<file path="src/rtl/outport_uart_tx.sv">
// outport_uart_tx
// Queues each datapath output-port write and replays it on a UART line as
// four 8N1 bytes, least-significant byte first.
//
// Ports
//   Clock      system clock, rising edge
//   Clear      asynchronous active-low reset
//   OutData    32-bit output-port word, captured on a Strobe rising edge
//   Strobe     output-port write strobe (level); rising edge = one push
//   Tx         UART serial line, idles high, registered
//   Busy       frame in progress or words queued
//   Overflow   sticky: a word was dropped because the FIFO was full
//   FifoCount  queued words, not counting the word being sent
//
// state | meaning
// IDLE  | line high, waiting for a queued word
// START | start bit (low) for one bit time
// DATA  | eight data bits, LSB first
// STOP  | stop bit (high); then next byte, next word, or IDLE
module outport_uart_tx #(
   parameter int CLKS_PER_BIT = 434,
   parameter int FIFO_DEPTH   = 4
) (
   input  logic                          Clock,
   input  logic                          Clear,
   input  logic [31:0]                   OutData,
   input  logic                          Strobe,
   output logic                          Tx,
   output logic                          Busy,
   output logic                          Overflow,
   output logic [$clog2(FIFO_DEPTH):0]   FifoCount
);

   localparam int PW = $clog2(FIFO_DEPTH);
   localparam int CW = PW + 1;
   localparam int BW = $clog2(CLKS_PER_BIT);
   localparam logic [BW-1:0] BAUD_LAST = BW'(CLKS_PER_BIT - 1);
   localparam logic [CW-1:0] DEPTH_C   = CW'(FIFO_DEPTH);

   typedef enum logic [1:0] {
      ST_IDLE,
      ST_START,
      ST_DATA,
      ST_STOP
   } state_t;

   state_t         state_q, state_d;
   logic [BW-1:0]  baud_q, baud_d;
   logic [2:0]     bit_q, bit_d;
   logic [1:0]     byte_q, byte_d;
   logic [7:0]     shift_q, shift_d;
   logic [31:0]    hold_q, hold_d;
   logic           tx_q, tx_d;
   logic           busy_q, busy_d;
   logic           overflow_q, overflow_d;
   logic           strobe_q, strobe_d;
   logic [PW-1:0]  wr_ptr_q, wr_ptr_d;
   logic [PW-1:0]  rd_ptr_q, rd_ptr_d;
   logic [CW-1:0]  count_q, count_d;
   logic [31:0]    mem_q [FIFO_DEPTH];
   logic [31:0]    mem_d [FIFO_DEPTH];

   logic           push_req;
   logic           push_ok;
   logic           pop;
   logic           full;
   logic [1:0]     byte_nxt;

   assign push_req = Strobe & ~strobe_q;
   assign full     = (count_q == DEPTH_C);
   assign byte_nxt = byte_q + 2'd1;

   // Transmit FSM; pop is raised wherever a new word enters the holding register.
   always_comb begin
      state_d = state_q;
      baud_d  = baud_q;
      bit_d   = bit_q;
      byte_d  = byte_q;
      shift_d = shift_q;
      hold_d  = hold_q;
      pop     = 1'b0;

      case (state_q)
         ST_IDLE: begin
            if (count_q != '0) begin
               pop     = 1'b1;
               hold_d  = mem_q[rd_ptr_q];
               shift_d = mem_q[rd_ptr_q][7:0];
               byte_d  = 2'd0;
               baud_d  = BAUD_LAST;
               state_d = ST_START;
            end
         end
         ST_START: begin
            if (baud_q == '0) begin
               baud_d  = BAUD_LAST;
               bit_d   = 3'd0;
               state_d = ST_DATA;
            end else begin
               baud_d = baud_q - 1'b1;
            end
         end
         ST_DATA: begin
            if (baud_q == '0) begin
               baud_d  = BAUD_LAST;
               shift_d = {1'b0, shift_q[7:1]};
               if (bit_q == 3'd7) begin
                  state_d = ST_STOP;
               end else begin
                  bit_d = bit_q + 3'd1;
               end
            end else begin
               baud_d = baud_q - 1'b1;
            end
         end
         ST_STOP: begin
            if (baud_q == '0) begin
               baud_d = BAUD_LAST;
               if (byte_q != 2'd3) begin
                  byte_d  = byte_nxt;
                  shift_d = hold_q[{byte_nxt, 3'b000} +: 8];
                  state_d = ST_START;
               end else if (count_q != '0) begin
                  // next word follows the stop bit with no idle gap
                  pop     = 1'b1;
                  hold_d  = mem_q[rd_ptr_q];
                  shift_d = mem_q[rd_ptr_q][7:0];
                  byte_d  = 2'd0;
                  state_d = ST_START;
               end else begin
                  state_d = ST_IDLE;
               end
            end else begin
               baud_d = baud_q - 1'b1;
            end
         end
         default: begin
            state_d = ST_IDLE;
         end
      endcase
   end

   // FIFO bookkeeping. A pop frees a slot in the same cycle, so a push into a
   // full FIFO is still accepted when it coincides with a pop.
   always_comb begin
      strobe_d   = Strobe;
      push_ok    = push_req & (~full | pop);
      overflow_d = overflow_q | (push_req & full & ~pop);
      mem_d      = mem_q;
      wr_ptr_d   = wr_ptr_q;
      rd_ptr_d   = rd_ptr_q;
      if (push_ok) begin
         mem_d[wr_ptr_q] = OutData;
         wr_ptr_d        = wr_ptr_q + PW'(1);
      end
      if (pop) begin
         rd_ptr_d = rd_ptr_q + PW'(1);
      end
      count_d = count_q + CW'(push_ok) - CW'(pop);
   end

   // Tx and Busy come from next-state values so both are clean flop outputs.
   always_comb begin
      tx_d = 1'b1;
      case (state_d)
         ST_START: tx_d = 1'b0;
         ST_DATA:  tx_d = shift_d[0];
         default:  tx_d = 1'b1;
      endcase
      busy_d = (state_d != ST_IDLE) | (count_d != '0);
   end

   always_ff @(posedge Clock or negedge Clear) begin
      if (!Clear) begin
         state_q    <= ST_IDLE;
         baud_q     <= '0;
         bit_q      <= '0;
         byte_q     <= '0;
         shift_q    <= '0;
         hold_q     <= '0;
         tx_q       <= 1'b1;
         busy_q     <= 1'b0;
         overflow_q <= 1'b0;
         strobe_q   <= 1'b0;
         wr_ptr_q   <= '0;
         rd_ptr_q   <= '0;
         count_q    <= '0;
         for (int i = 0; i < FIFO_DEPTH; i++) begin
            mem_q[i] <= '0;
         end
      end else begin
         state_q    <= state_d;
         baud_q     <= baud_d;
         bit_q      <= bit_d;
         byte_q     <= byte_d;
         shift_q    <= shift_d;
         hold_q     <= hold_d;
         tx_q       <= tx_d;
         busy_q     <= busy_d;
         overflow_q <= overflow_d;
         strobe_q   <= strobe_d;
         wr_ptr_q   <= wr_ptr_d;
         rd_ptr_q   <= rd_ptr_d;
         count_q    <= count_d;
         mem_q      <= mem_d;
      end
   end

   assign Tx        = tx_q;
   assign Busy      = busy_q;
   assign Overflow  = overflow_q;
   assign FifoCount = count_q;

endmodule

</file>
<file path="config.mk">
export PLATFORM = asap7
export DESIGN_NAME = outport_uart_tx
export DESIGN_NICKNAME = d
export VERILOG_FILES = /design/src/rtl/outport_uart_tx.sv
export SDC_FILE = /design/constraint.sdc
export NUM_CORES = 1
export LEC_CHECK = 0
export BUFFER_PORTS_ARGS = -buffer_cell BUFx2_ASAP7_75t_R
export CORE_MARGIN = 0.5
export CORE_UTILIZATION = 50
export CORNER = WC
export DETAILED_ROUTE_END_ITERATION = 6
export MAX_ROUTING_LAYER = M5
export PLACE_DENSITY = 0.69
export SLEW_MARGIN = 20
export SYNTH_ARGS = -nofsm -noshare
export SYNTH_HDL_FRONTEND = slang
export SYNTH_SLANG_ARGS = --single-unit
</file>
<file path="constraint.sdc">
# times in ps, capacitances in fF
create_clock -name Clock -period 870 [get_ports Clock]
set_clock_uncertainty 20 [all_clocks]
set_input_delay 0 -clock Clock [delete_from_list [all_inputs] [get_ports Clock]]
set_output_delay 0 -clock Clock [all_outputs]
set_load 1 [all_outputs]
</file>
Yosys cells after proc, flatten, opt, wreduce, memory -nomap -nowiden

Index checks and enable logic that the tools add are counted.

Reduce and logical (&&, ||, !) cells: 14
Bitwise logic cells: 12
Equal/unequal tests: 14
Multiplexer cells: 39
Magnitude comparators: 3
Shift-type cells: 1
Add/subtract/negate cells: 7

Operators by type and width:

| operator              | number |
|---|---|
| $mux W32              | 6 |
| $bwmux W128           | 1 |
| $bmux W32 S2          | 1 |
| $demux W32 S2         | 1 |
| $pmux W32 S2          | 1 |
| $mux W8               | 4 |
| $shiftx A32 B6 Y8     | 1 |
| $pmux W8 S3           | 1 |
| $mux W9               | 2 |
| $pmux W9 S2           | 1 |
| $mux W2               | 8 |
| $ne A2 B2 Y1 const B  | 7 |
| $logic_not A9 Y1      | 1 |
| $mux W3               | 3 |
| $reduce_bool A3 Y1    | 3 |
| $sub A9 B1 Y9 const B | 1 |
| $pmux W2 S4           | 1 |
| $add A2 B1 Y2 const B | 3 |
| $eq A2 B2 Y1 const B  | 3 |
| $eq A3 B3 Y1 const B  | 2 |
| $ge A3 B3 Y1 const B  | 2 |
| $not A2 Y3            | 2 |
| $pmux W3 S2           | 1 |
| $reduce_and A3 Y1     | 2 |
| other kinds (17)      | 32 |

Output and inout bits: 6
Flip-flop bits (word level): 195
Logic and storage cells: 108

Logic depth before layout (Yosys ltp)

Gate-level depths: netlist (run 1).

Depth after elaboration: 11
Mapped depth: 8
Depth with buffers taken out: 7

Worst setup path before layout (run 1)

Ideal clock, no wire load.

Path kind: register to register
Start point: reg state_q[0]
End point: reg count_q[2], in the netlist FifoCount[2]
Stages on the path, launching flop included: 9
Setup time: 34.5 ps
Data arrival time: 440.9 ps
Setup slack: 374.6 ps
Path buffers: 1
Data required time: 815.5 ps
Path through: DFFASRHQNx1 > BUFx3 > INVx1 > AND5x2 > OAI21x1 > AO21x1 > NAND2x1 > FAx1 > XNOR2x2

Longest elaborated chain between the ends: 6

RTL lines:

| item                                                    | line | source |
|---|---|---|
| start, declared                                         | 47   | `state_t state_q, state_d;` |
| start signal, assigned                                  | 192  | `state_q <= state_d;` |
| $eq A2 B2 Y1 / $logic_not A2 Y1 (equally long branches) | 83   | `case (state_q)` |
| $pmux W1 S2 (*)                                         | 83   |  |
| $or A1 B1 Y1                                            | 147  | `push_ok = push_req & (~full \| pop);` |
| $and A1 B1 Y1                                           | 147  |  |
| $add A3 B1 Y3                                           | 159  | `count_d = count_q + CW'(push_ok) - CW'(pop);` |
| $sub A3 B1 Y3 (*)                                       | 159  |  |
| via count_d[2]                                          | 59   | `logic [CW-1:0] count_q, count_d;` |
| end signal, assigned                                    | 204  | `count_q <= count_d;` |
| end, declared                                           | 59   |  |

The timed path passes the listed nets; every way through them passes the cells marked *.
A chain may end at the register's enable or synchronous reset.

Worst setup path in the final report (run 1)

Start point: reg baud_q[0]
End point: reg mem_q[13] (netlist name)

Longest elaborated chain between the ends: 5

RTL lines:

| item                   | line | source |
|---|---|---|
| start, declared        | 48   | `logic [BW-1:0] baud_q, baud_d;` |
| start signal, assigned | 193  | `baud_q <= baud_d;` |
| $logic_not A9 Y1       | 117  | `if (baud_q == '0) begin` |
| $mux W1                | 117  |  |
| $pmux W1 S2            | 83   |  |
| $or A1 B1 Y1           | 147  |  |
| $and A1 B1 Y1          | 147  |  |
| end signal, assigned   | 205  | `mem_q <= mem_d;` |
| end, declared          | 60   | `logic [31:0] mem_q [FIFO_DEPTH];` |

Every way passes these cells.

==> results.toml, run 1 <==
[status]
status = "finished, final reports clean"

[detailed_routing]
wl_um = 3190
wl_per_cell_um = 2.10
final_antenna_net_count = 0
m2_length_um = 1220
dr.pass1.iters = 4
drc = 0
routed_via_density = 7.27
m4_length_um = 332
wl_m3_um = 1610
num_vias = 11000
first_iter_violations = 297

[floorplan]
start_util = 0.510
io_pins = 41
core-area_um2 = 293
die_y_um = 18.3
die-area_um2 = 334
row_count = 63
die_w_um = 18.3

[pwr]
power_w = 0.000808
power_density_mw_per_mm2 = 4490
vdd_drop_max_uv = 1580
p_leak_nw = 1770

[clocking]
cts_hold_buffers = 203
clk_latency_ps = 131
cts-root-buf = "BUFx4"
cts_buffers = 17
cts_setup_buffers = 0
htreeDepth = 4
cts_buffer_depth = 2
cts_tree = "done"
clock_sinks = 187
clk_pin_slew_ps = 30

[global_routing]
grt_pass1_vias = 9899
grt_overflow = 0
grt_pass1_wl_um = 5060
grt_usage = 0.153
grt_max_degree = 95

[synthesis]
synthDistinctLibCells = 39
syn_area_um2 = 149
synth_top_area_cell = "DFFASRHQNx1"
syn_inst = 989
synth_top_area_frac = 0.474
synth_warnings = 1
synth.area.top_cells = "DFFASRHQNx1, AO21x1, AOI21x1"
synth.yosys.seq_area_share = 0.474
synth-seq-cells = 187
syn_avg_cell_area_um2 = 0.151

[critical_path]
r2r_slack_ps = 156
cp_slowest_cell = "DFFASRHQNx1"
crit_type = "flip-flop to flip-flop"
path_cells = "AND4x2, AO31x2, AO31x2, BUFx2, AND2x2, AO21x1, BUFx2"
worstPathMaxFanout = 23
critPathLaunchType = "flip-flop"
critPathCaptureType = "flip-flop"
cpPeakStageDelay_ps = 121
cp.arrival_ps = 790
cp.required_ps = 946

[placement]
gp_congestion = 0.627
dpl.hpwl_um = 1920
io_buffer_count = 40

[timing]
rsz0062_at_grt = "false"
timing.final.crit_period_ps = 714
setup_viol = 0
slew_headroom = 0.236
tns_ps = 0
max_freq_mhz = 1400
finalCritPeriodShare = 0.821
hold_viol = 0
drv_slew = 0
worst_pin_slew_ps = 244

[finish]
regArea_um2 = 70.9
num-fill-cells = 1505
antenna_cells = 0
drive_gt1_frac = 0.347
final_core_util = 0.614
most-common-layout-cells = "BUFx2, DFFASRHQNx1, TIEHIx1"
layout_commonest_cell = "BUFx2"
design.final.nets = 1416
syn_to_final_growth_pct = 20.4
multi_input_area_um2 = 67.0

[run]
drv_cap = 0

[worst_hold_path]
hp-class = "input pin to async pin"
kinds of logic after synthesis:
| logic type | count (synthesis) | share of synthesized area |
|---|---|---|
| AOI/OAI and AO/OA | 443 | 0.320 |
| and+or+nand+nor | 192 | 0.117 |
| DFF | 187 | 0.474 |
| buffers and inverters | 156 | 0.0770 |
| xor gates and xnor gates | 9 | 0.00976 |
| adders and majority gates | 1 | 0.00137 |
| other | 1 | 0.000293 |
layer usage:
metal | vias up | track usage | share of wire
M1 | 4042 | - | -
M2 | 6275 | 0.296 | 0.38
M3 | 681 | 0.238 | 0.50
M4 | 41 | 0.0243 | 0.10
M5 | 0 | 0.0171 | 0.011
M6 | 0 | - | 0
M7 | - | - | 0
area by class of cell:
class | count | share of cell area
tap | 126 | 0.0204
sequential | 187 | 0.394
tie | 187 | 0.0455
inverter | 74 | 0.0180
clock buffer | 18 | 0.0197
multi-input combinational | 645 | 0.372
clock inverter | 14 | 0.0152
timing repair buffer | 268 | 0.115
power by group:
part | switching (W) | total, W | internal, W
Clock | 0.0000829 | 0.000158 | 0.0000754
Combinational | 0.000139 | 0.000301 | 0.000160
Sequential | 0.0000512 | 0.000349 | 0.000297
Total | 0.000273 | 0.000808 | 0.000533
metrics by stage:
step | instance area, µm² | worst slack, ps | hold slack [ps] | instances
after CTS | 179 | 164 | 12.4 | 1516
after global placement | 158 | 184 | 4.39 | 1278
after floorplan | 158 | 375 | -62.8 | 1175
after detailed placement | 158 | 175 | 3.72 | 1281
final | 180 | 156 | 10.9 | 1519
after global routing | 180 | 138 | 12.0 | 1519
synthesized netlist by cell type (all sizes together):
library cell	number
DFFASRHQN	187
AO21	170
AOI21	116
BUF	82
INV	74
NAND2	68
OA21	58
OA211	53
AND2	41
AND3	20
OR3	19
NOR2	18
AO221	13
AND4	11
AO32	9
OR2	9
XNOR2	8
OAI21	6
AO211	5
OA31	5
NAND3	3
OAI22	3
AO31	2
AND5	1
AO22	1
AOI211	1
AOI22	1
FA	1
OR4	1
OR5	1
TIEHI	1
XOR2	1
worst paths after layout:
check | startpoint | end | cells past startpoint
max | baud_q[0] | mem_q[13] | 7
min | Clear | mem_q[12] | 7
max reg2reg | baud_q[0] | mem_q[13] | 7
min reg2reg | Overflow | Overflow | 1
max in group asynchronous | Clear | baud_q[4] | 9
min in group Clock | OutData[12] | mem_q[12] | 7
state kept, by name (all words and copies together), names as in the netlist, 2 cells and up:
| signal | count |
|---|---|
| byte_q | 2 |
| rd_ptr_q | 2 |
| FifoCount | 3 |
| baud_q | 9 |
| hold_q | 24 |
| shift_q | 8 |
| mem_q | 128 |
| wr_ptr_q | 2 |
| bit_q | 3 |
| state_q | 2 |
critical path, delay by kind of cell, from the launching register on:
kind	cells	cell delay [ps]
DFF	1	121
and+or+nand+nor	2	172
AOI/OAI and AO/OA	3	225
buffers and inverters	2	129
Note: power is estimated with default switching activity, not from simulation.
==> run 2, diff against run 1 <==
Settings changed: PLACE_DENSITY 0.69 to 0.71.
Clock period 870 ps to 640 ps, I/O delays scaled along.
==> run 2 against run 1 <==
  * Total power is 36% higher
  * First-iteration DRC count grew 20%
  * Critical endpoint is now mem_q[125]
  * Clock power is 35% higher
  * Register-to-register slack lost 120 ps
  * Utilization is 0.21 points lower
  * Final area is 0.35% lower
==> results.toml, run 2 (same netlist as run 1, synthesis figures left out) <==
[placement]
dpl_cell_area_um2 = 159
dpl.hpwl_um = 1960
dpl_worst_slack_ps = 68.0
io_buffer_count = 40
gp_congestion = 0.608

[detailed_routing]
first_iter_violations = 357
num_vias = 11000
routed_via_density = 7.17
wl_um = 3170
final_antenna_net_count = 0
wl_per_cell_um = 2.08
drc = 0
dr.pass1.iters = 4

[global_routing]
gr-max-usage-layer = "M2"
grt_usage = 0.154
grt_use_m4 = 0.0195
grt_use_m2 = 0.289
grt_overflow = 0
groute.layer.m3.usage = 0.250
grt_pass1_wl_um = 5120
grt_max_degree = 83
grt_pass1_vias = 10100

[critical_path]
crit_type = "flip-flop to flip-flop"
r2r_slack_ps = 34
worstPathMaxFanout = 26
critPathLaunchType = "flip-flop"
cp.arrival_ps = 707
cp.required_ps = 741
critPathCaptureType = "flip-flop"

[floorplan]
io_pins = 41
die_y_um = 18.3
die_w_um = 18.3
die-area_um2 = 334
core-area_um2 = 293
start_util = 0.510
row_count = 63

[finish]
design.final.nets = 1426
most-common-layout-cells = "BUFx2, DFFASRHQNx1, TIEHIx1"
multi_input_area_um2 = 67.0
largest_reg_flops = 128
layout_commonest_cell = "BUFx2"
regArea_um2 = 70.9
final_core_util = 0.612
largest-register = "mem_q"
reg_top3 = "mem_q (128), hold_q (24), baud_q (9)"
drive_gt1_frac = 0.352
syn_to_final_growth_pct = 20.0
num-fill-cells = 1524
final_area_um2 = 179
antenna_cells = 0

[timing]
drv_slew = 0
finalCritPeriodShare = 0.946
timing.final.crit_period_ps = 606
worst_pin_slew_ps = 234
rsz0062_at_grt = "false"
slew_headroom = 0.269
setup_viol = 0
setup_slack_ps = 34.4
tns_ps = 0
hold_viol = 0
max_freq_mhz = 1650

[pwr]
internal_power_w = 0.000737
pwr-share-clk = 0.195
power.switching_w = 0.000358
power_w = 0.00110
p_leak_nw = 1790
p_sw_frac = 0.327
power_density_mw_per_mm2 = 6120
vdd_drop_max_uv = 2210
seqPwrFrac = 0.432
combPwrFrac = 0.373

[run]
drv_cap = 0

[clocking]
cts-root-buf = "BUFx4"
cts_buffer_depth = 2
cts_tree = "done"
cts_buffers = 17
htreeDepth = 4
clock_sinks = 187
cts_hold_buffers = 202
clk_pin_slew_ps = 27
cts_setup_buffers = 0
clk_latency_ps = 132

[status]
status = "finished, final reports clean"

[worst_hold_path]
hp-class = "input pin to async pin"
==> run 2: changes by cell type in the layout (fill, tap and decap cells not counted), sizes merged <==
cell	delta
INV	-2
CKINVDC	-5
BUF	+16
==> run 2: worst max-delay path: stages, from the launching register on <==
cell	delay (ps)
DFFASRHQNx1	106
AND4x2	93
AO31x2	62
AO31x2	60
BUFx6f	60
BUFx3	82
AOI21x1	30
AO21x1	41
BUFx2	30
==> run 2: power groups by stage <==
stage                     Clock (W)  Combinational [W]  Sequential (W)
final                      0.000213           0.000410        0.000474
after CTS                  0.000214           0.000407        0.000474
after detailed placement          0           0.000366        0.000480
after global placement            0           0.000360        0.000478
after global routing       0.000223           0.000431        0.000480
after floorplan                   0           0.000351        0.000472
==> run 2: layer usage <==
metal | up-vias | routed length [µm]
M7 | - | 0
M6 | 0 | 0
M5 | 0 | 42
M4 | 50 | 327
M3 | 686 | 1650
M2 | 6165 | 1150
M1 | 4062 | -
==> run 2: through the flow <==
| stage | hold WS, ps | cells |
|---|---|---|
| 2_1_floorplan | -62.8 | 1175 |
| 5_1_grt | 10.2 | 1528 |
| 3_3_place_gp | 3.79 | 1292 |
| 6_report | 9.48 | 1528 |
| 3_5_place_dp | 3.67 | 1294 |
| 4_1_cts | 2.12 | 1527 |
==> run 2: cell type report <==
class,instances,area share
Sequential cell,187,0.395
Multi-Input combinational cell,645,0.373
Timing Repair Buffer,278,0.118
Tie cell,187,0.0456
Clock buffer,24,0.0242
Tap cell,126,0.0205
Inverter,74,0.0180
Clock inverter,7,0.00488
==> run 2: final timing paths <==
kind,start,endpoint,cells past startpoint
max,baud_q[2],mem_q[125],8
min,Clear,mem_q[85],6
max reg2reg,baud_q[2],mem_q[125],8
min reg2reg,Overflow,Overflow,1
max in group asynchronous,Clear,Tx,6
min in group Clock,OutData[9],mem_q[105],7
==> run 3, diff against run 2 <==
Settings changed: CORE_UTILIZATION 50 to 56, PLACE_DENSITY 0.71 to 0.78.
==> run 3 against run 2 <==
  * Via count rose by 1.4%
  * Sequential share of layout area decreased by 0.25 points
  * Die area fell by 10%
  * Sequential power about the same
  * Setup slack got worse by 11 ps
  * Flip-flop and latch count is the same
  * Maximum frequency decreased by 1.8%
  * Wire length increased by 2.2%
  * Clock power increased by 8%
  * Critical path type unchanged
  * Critical endpoint is now mem_q[112]
==> results.toml, run 3 (same netlist as run 1, synthesis figures left out) <==
[status]
status = "finished, final reports clean"

[finish]
layout_commonest_cell = "BUFx2"
final_cell_count_no_fill = 1520
syn_to_final_growth_pct = 20.8
largest_reg_flops = 128
largest-register = "mem_q"
multi_input_area_um2 = 67.0
antenna_cells = 0
drive_gt1_frac = 0.351
regArea_um2 = 70.9
design.final.nets = 1423
num-fill-cells = 1248
most-common-layout-cells = "BUFx2, DFFASRHQNx1, TIEHIx1"
reg_top3 = "mem_q (128), hold_q (24), baud_q (9)"

[clocking]
cts_tree = "done"
clock_sinks = 187
clk_pin_slew_ps = 29
cts-root-buf = "BUFx4"
cts_buffer_depth = 2
clk_latency_ps = 129
cts_hold_buffers = 202
cts_buffers = 17
cts_setup_buffers = 0
htreeDepth = 4

[critical_path]
worstPathMaxFanout = 20
r2r_slack_ps = 23
cp.required_ps = 714
cp.arrival_ps = 690
crit_type = "flip-flop to flip-flop"
critPathCaptureType = "flip-flop"
critPathLaunchType = "flip-flop"
cpPeakStageDelay_ps = 115
path_cells = "AND4x2, AO31x2, AO31x2, AND2x2, BUFx6f, AO21x1, BUFx2"
cp_slowest_cell = "DFFASRHQNx1"
cpMostUsedCell = "AO31x2"

[detailed_routing]
m4_length_um = 396
routed_via_density = 7.32
drc = 0
wl_m3_um = 1720
final_antenna_net_count = 0
dr.pass1.iters = 4
wl_per_cell_um = 2.13
m2_length_um = 1090
first_iter_violations = 305
wl_um = 3240
num_vias = 11100

[timing]
rsz0062_at_grt = "false"
finalCritPeriodShare = 0.963
worst_pin_slew_ps = 232
max_freq_mhz = 1620
hold_viol = 0
slew_headroom = 0.275
timing.final.crit_period_ps = 617
tns_ps = 0
setup_viol = 0
drv_slew = 0

[global_routing]
grt_pass1_wl_um = 5150
grt_pass1_vias = 10000
grt_overflow = 0
grt_usage = 0.172
grt_max_degree = 79

[run]
drv_cap = 0

[floorplan]
core-area_um2 = 263
start_util = 0.567
die-area_um2 = 300
die_w_um = 17.3
io_pins = 41
row_count = 60
die_y_um = 17.3

[pwr]
vdd_drop_max_uv = 3050
p_leak_nw = 1790
power_density_mw_per_mm2 = 6170
power_w = 0.00111

[placement]
dpl.hpwl_um = 1950
place_inst = 1284
gp_congestion = 0.611
io_buffer_count = 40

[worst_hold_path]
hp-class = "input pin to async pin"
-- run 3: cell types whose count changed in the layout (fill, tap and decap cells not counted), sizes merged --
cell and delta:
BUF -8, CKINVDC +6
-- run 3: layer usage --
layer | global-route usage | up-vias | part of all wire
M1 | - | 4056 | -
M2 | 0.325 | 6173 | 0.34
M3 | 0.283 | 847 | 0.53
M4 | 0.0234 | 45 | 0.12
M5 | 0.0161 | 0 | 0.010
M6 | - | 0 | 0
M7 | - | - | 0
-- run 3: area by class of cell --
type | count | area share
well taps | 120 | 0.0194
tie cells | 187 | 0.0453
clock inverters | 13 | 0.0170
inverters | 74 | 0.0179
repair buffers | 275 | 0.116
flip-flops and latches | 187 | 0.393
clock buffers | 19 | 0.0209
multi-input cells | 645 | 0.371
-- run 3: worst paths after layout --
kind	from	end	cells after the start
setup / recovery	baud_q[1]	mem_q[112]	7
hold / removal	Clear	mem_q[79]	6
setup reg to reg	baud_q[1]	mem_q[112]	7
hold reg to reg	Overflow	Overflow	1
max in group asynchronous	Clear	Tx	6
min in group Clock	Strobe	strobe_q	6
-- run 3: critical path, delay by kind of cell, from the launching register on --
family	cells	cell delay (ps)
AOI/OAI and AO/OA	3	171
DFF	1	115
buffers and inverters	2	89
and+or+nand+nor	2	179
-- run 3: per-stage QoR --
stage	util	instance area, µm²	setup slack [ps]	hold WS (ps)
after CTS	0.684	180	37.7	5.46
final	0.685	180	23.5	6.50
after floorplan	-	158	145	-62.8
after detailed placement	0.602	159	50.1	4.55
after global routing	0.685	180	11.3	7.85
after global placement	0.601	158	56.4	4.63
-- run 3: where the power goes --
part / internal, W / leakage [nW] / switching, W / total [W]
registers: 0.000403 / 474 / 0.0000703 / 0.000474
logic: 0.000218 / 1210 / 0.000191 / 0.000411
clock network: 0.000110 / 109 / 0.000118 / 0.000229
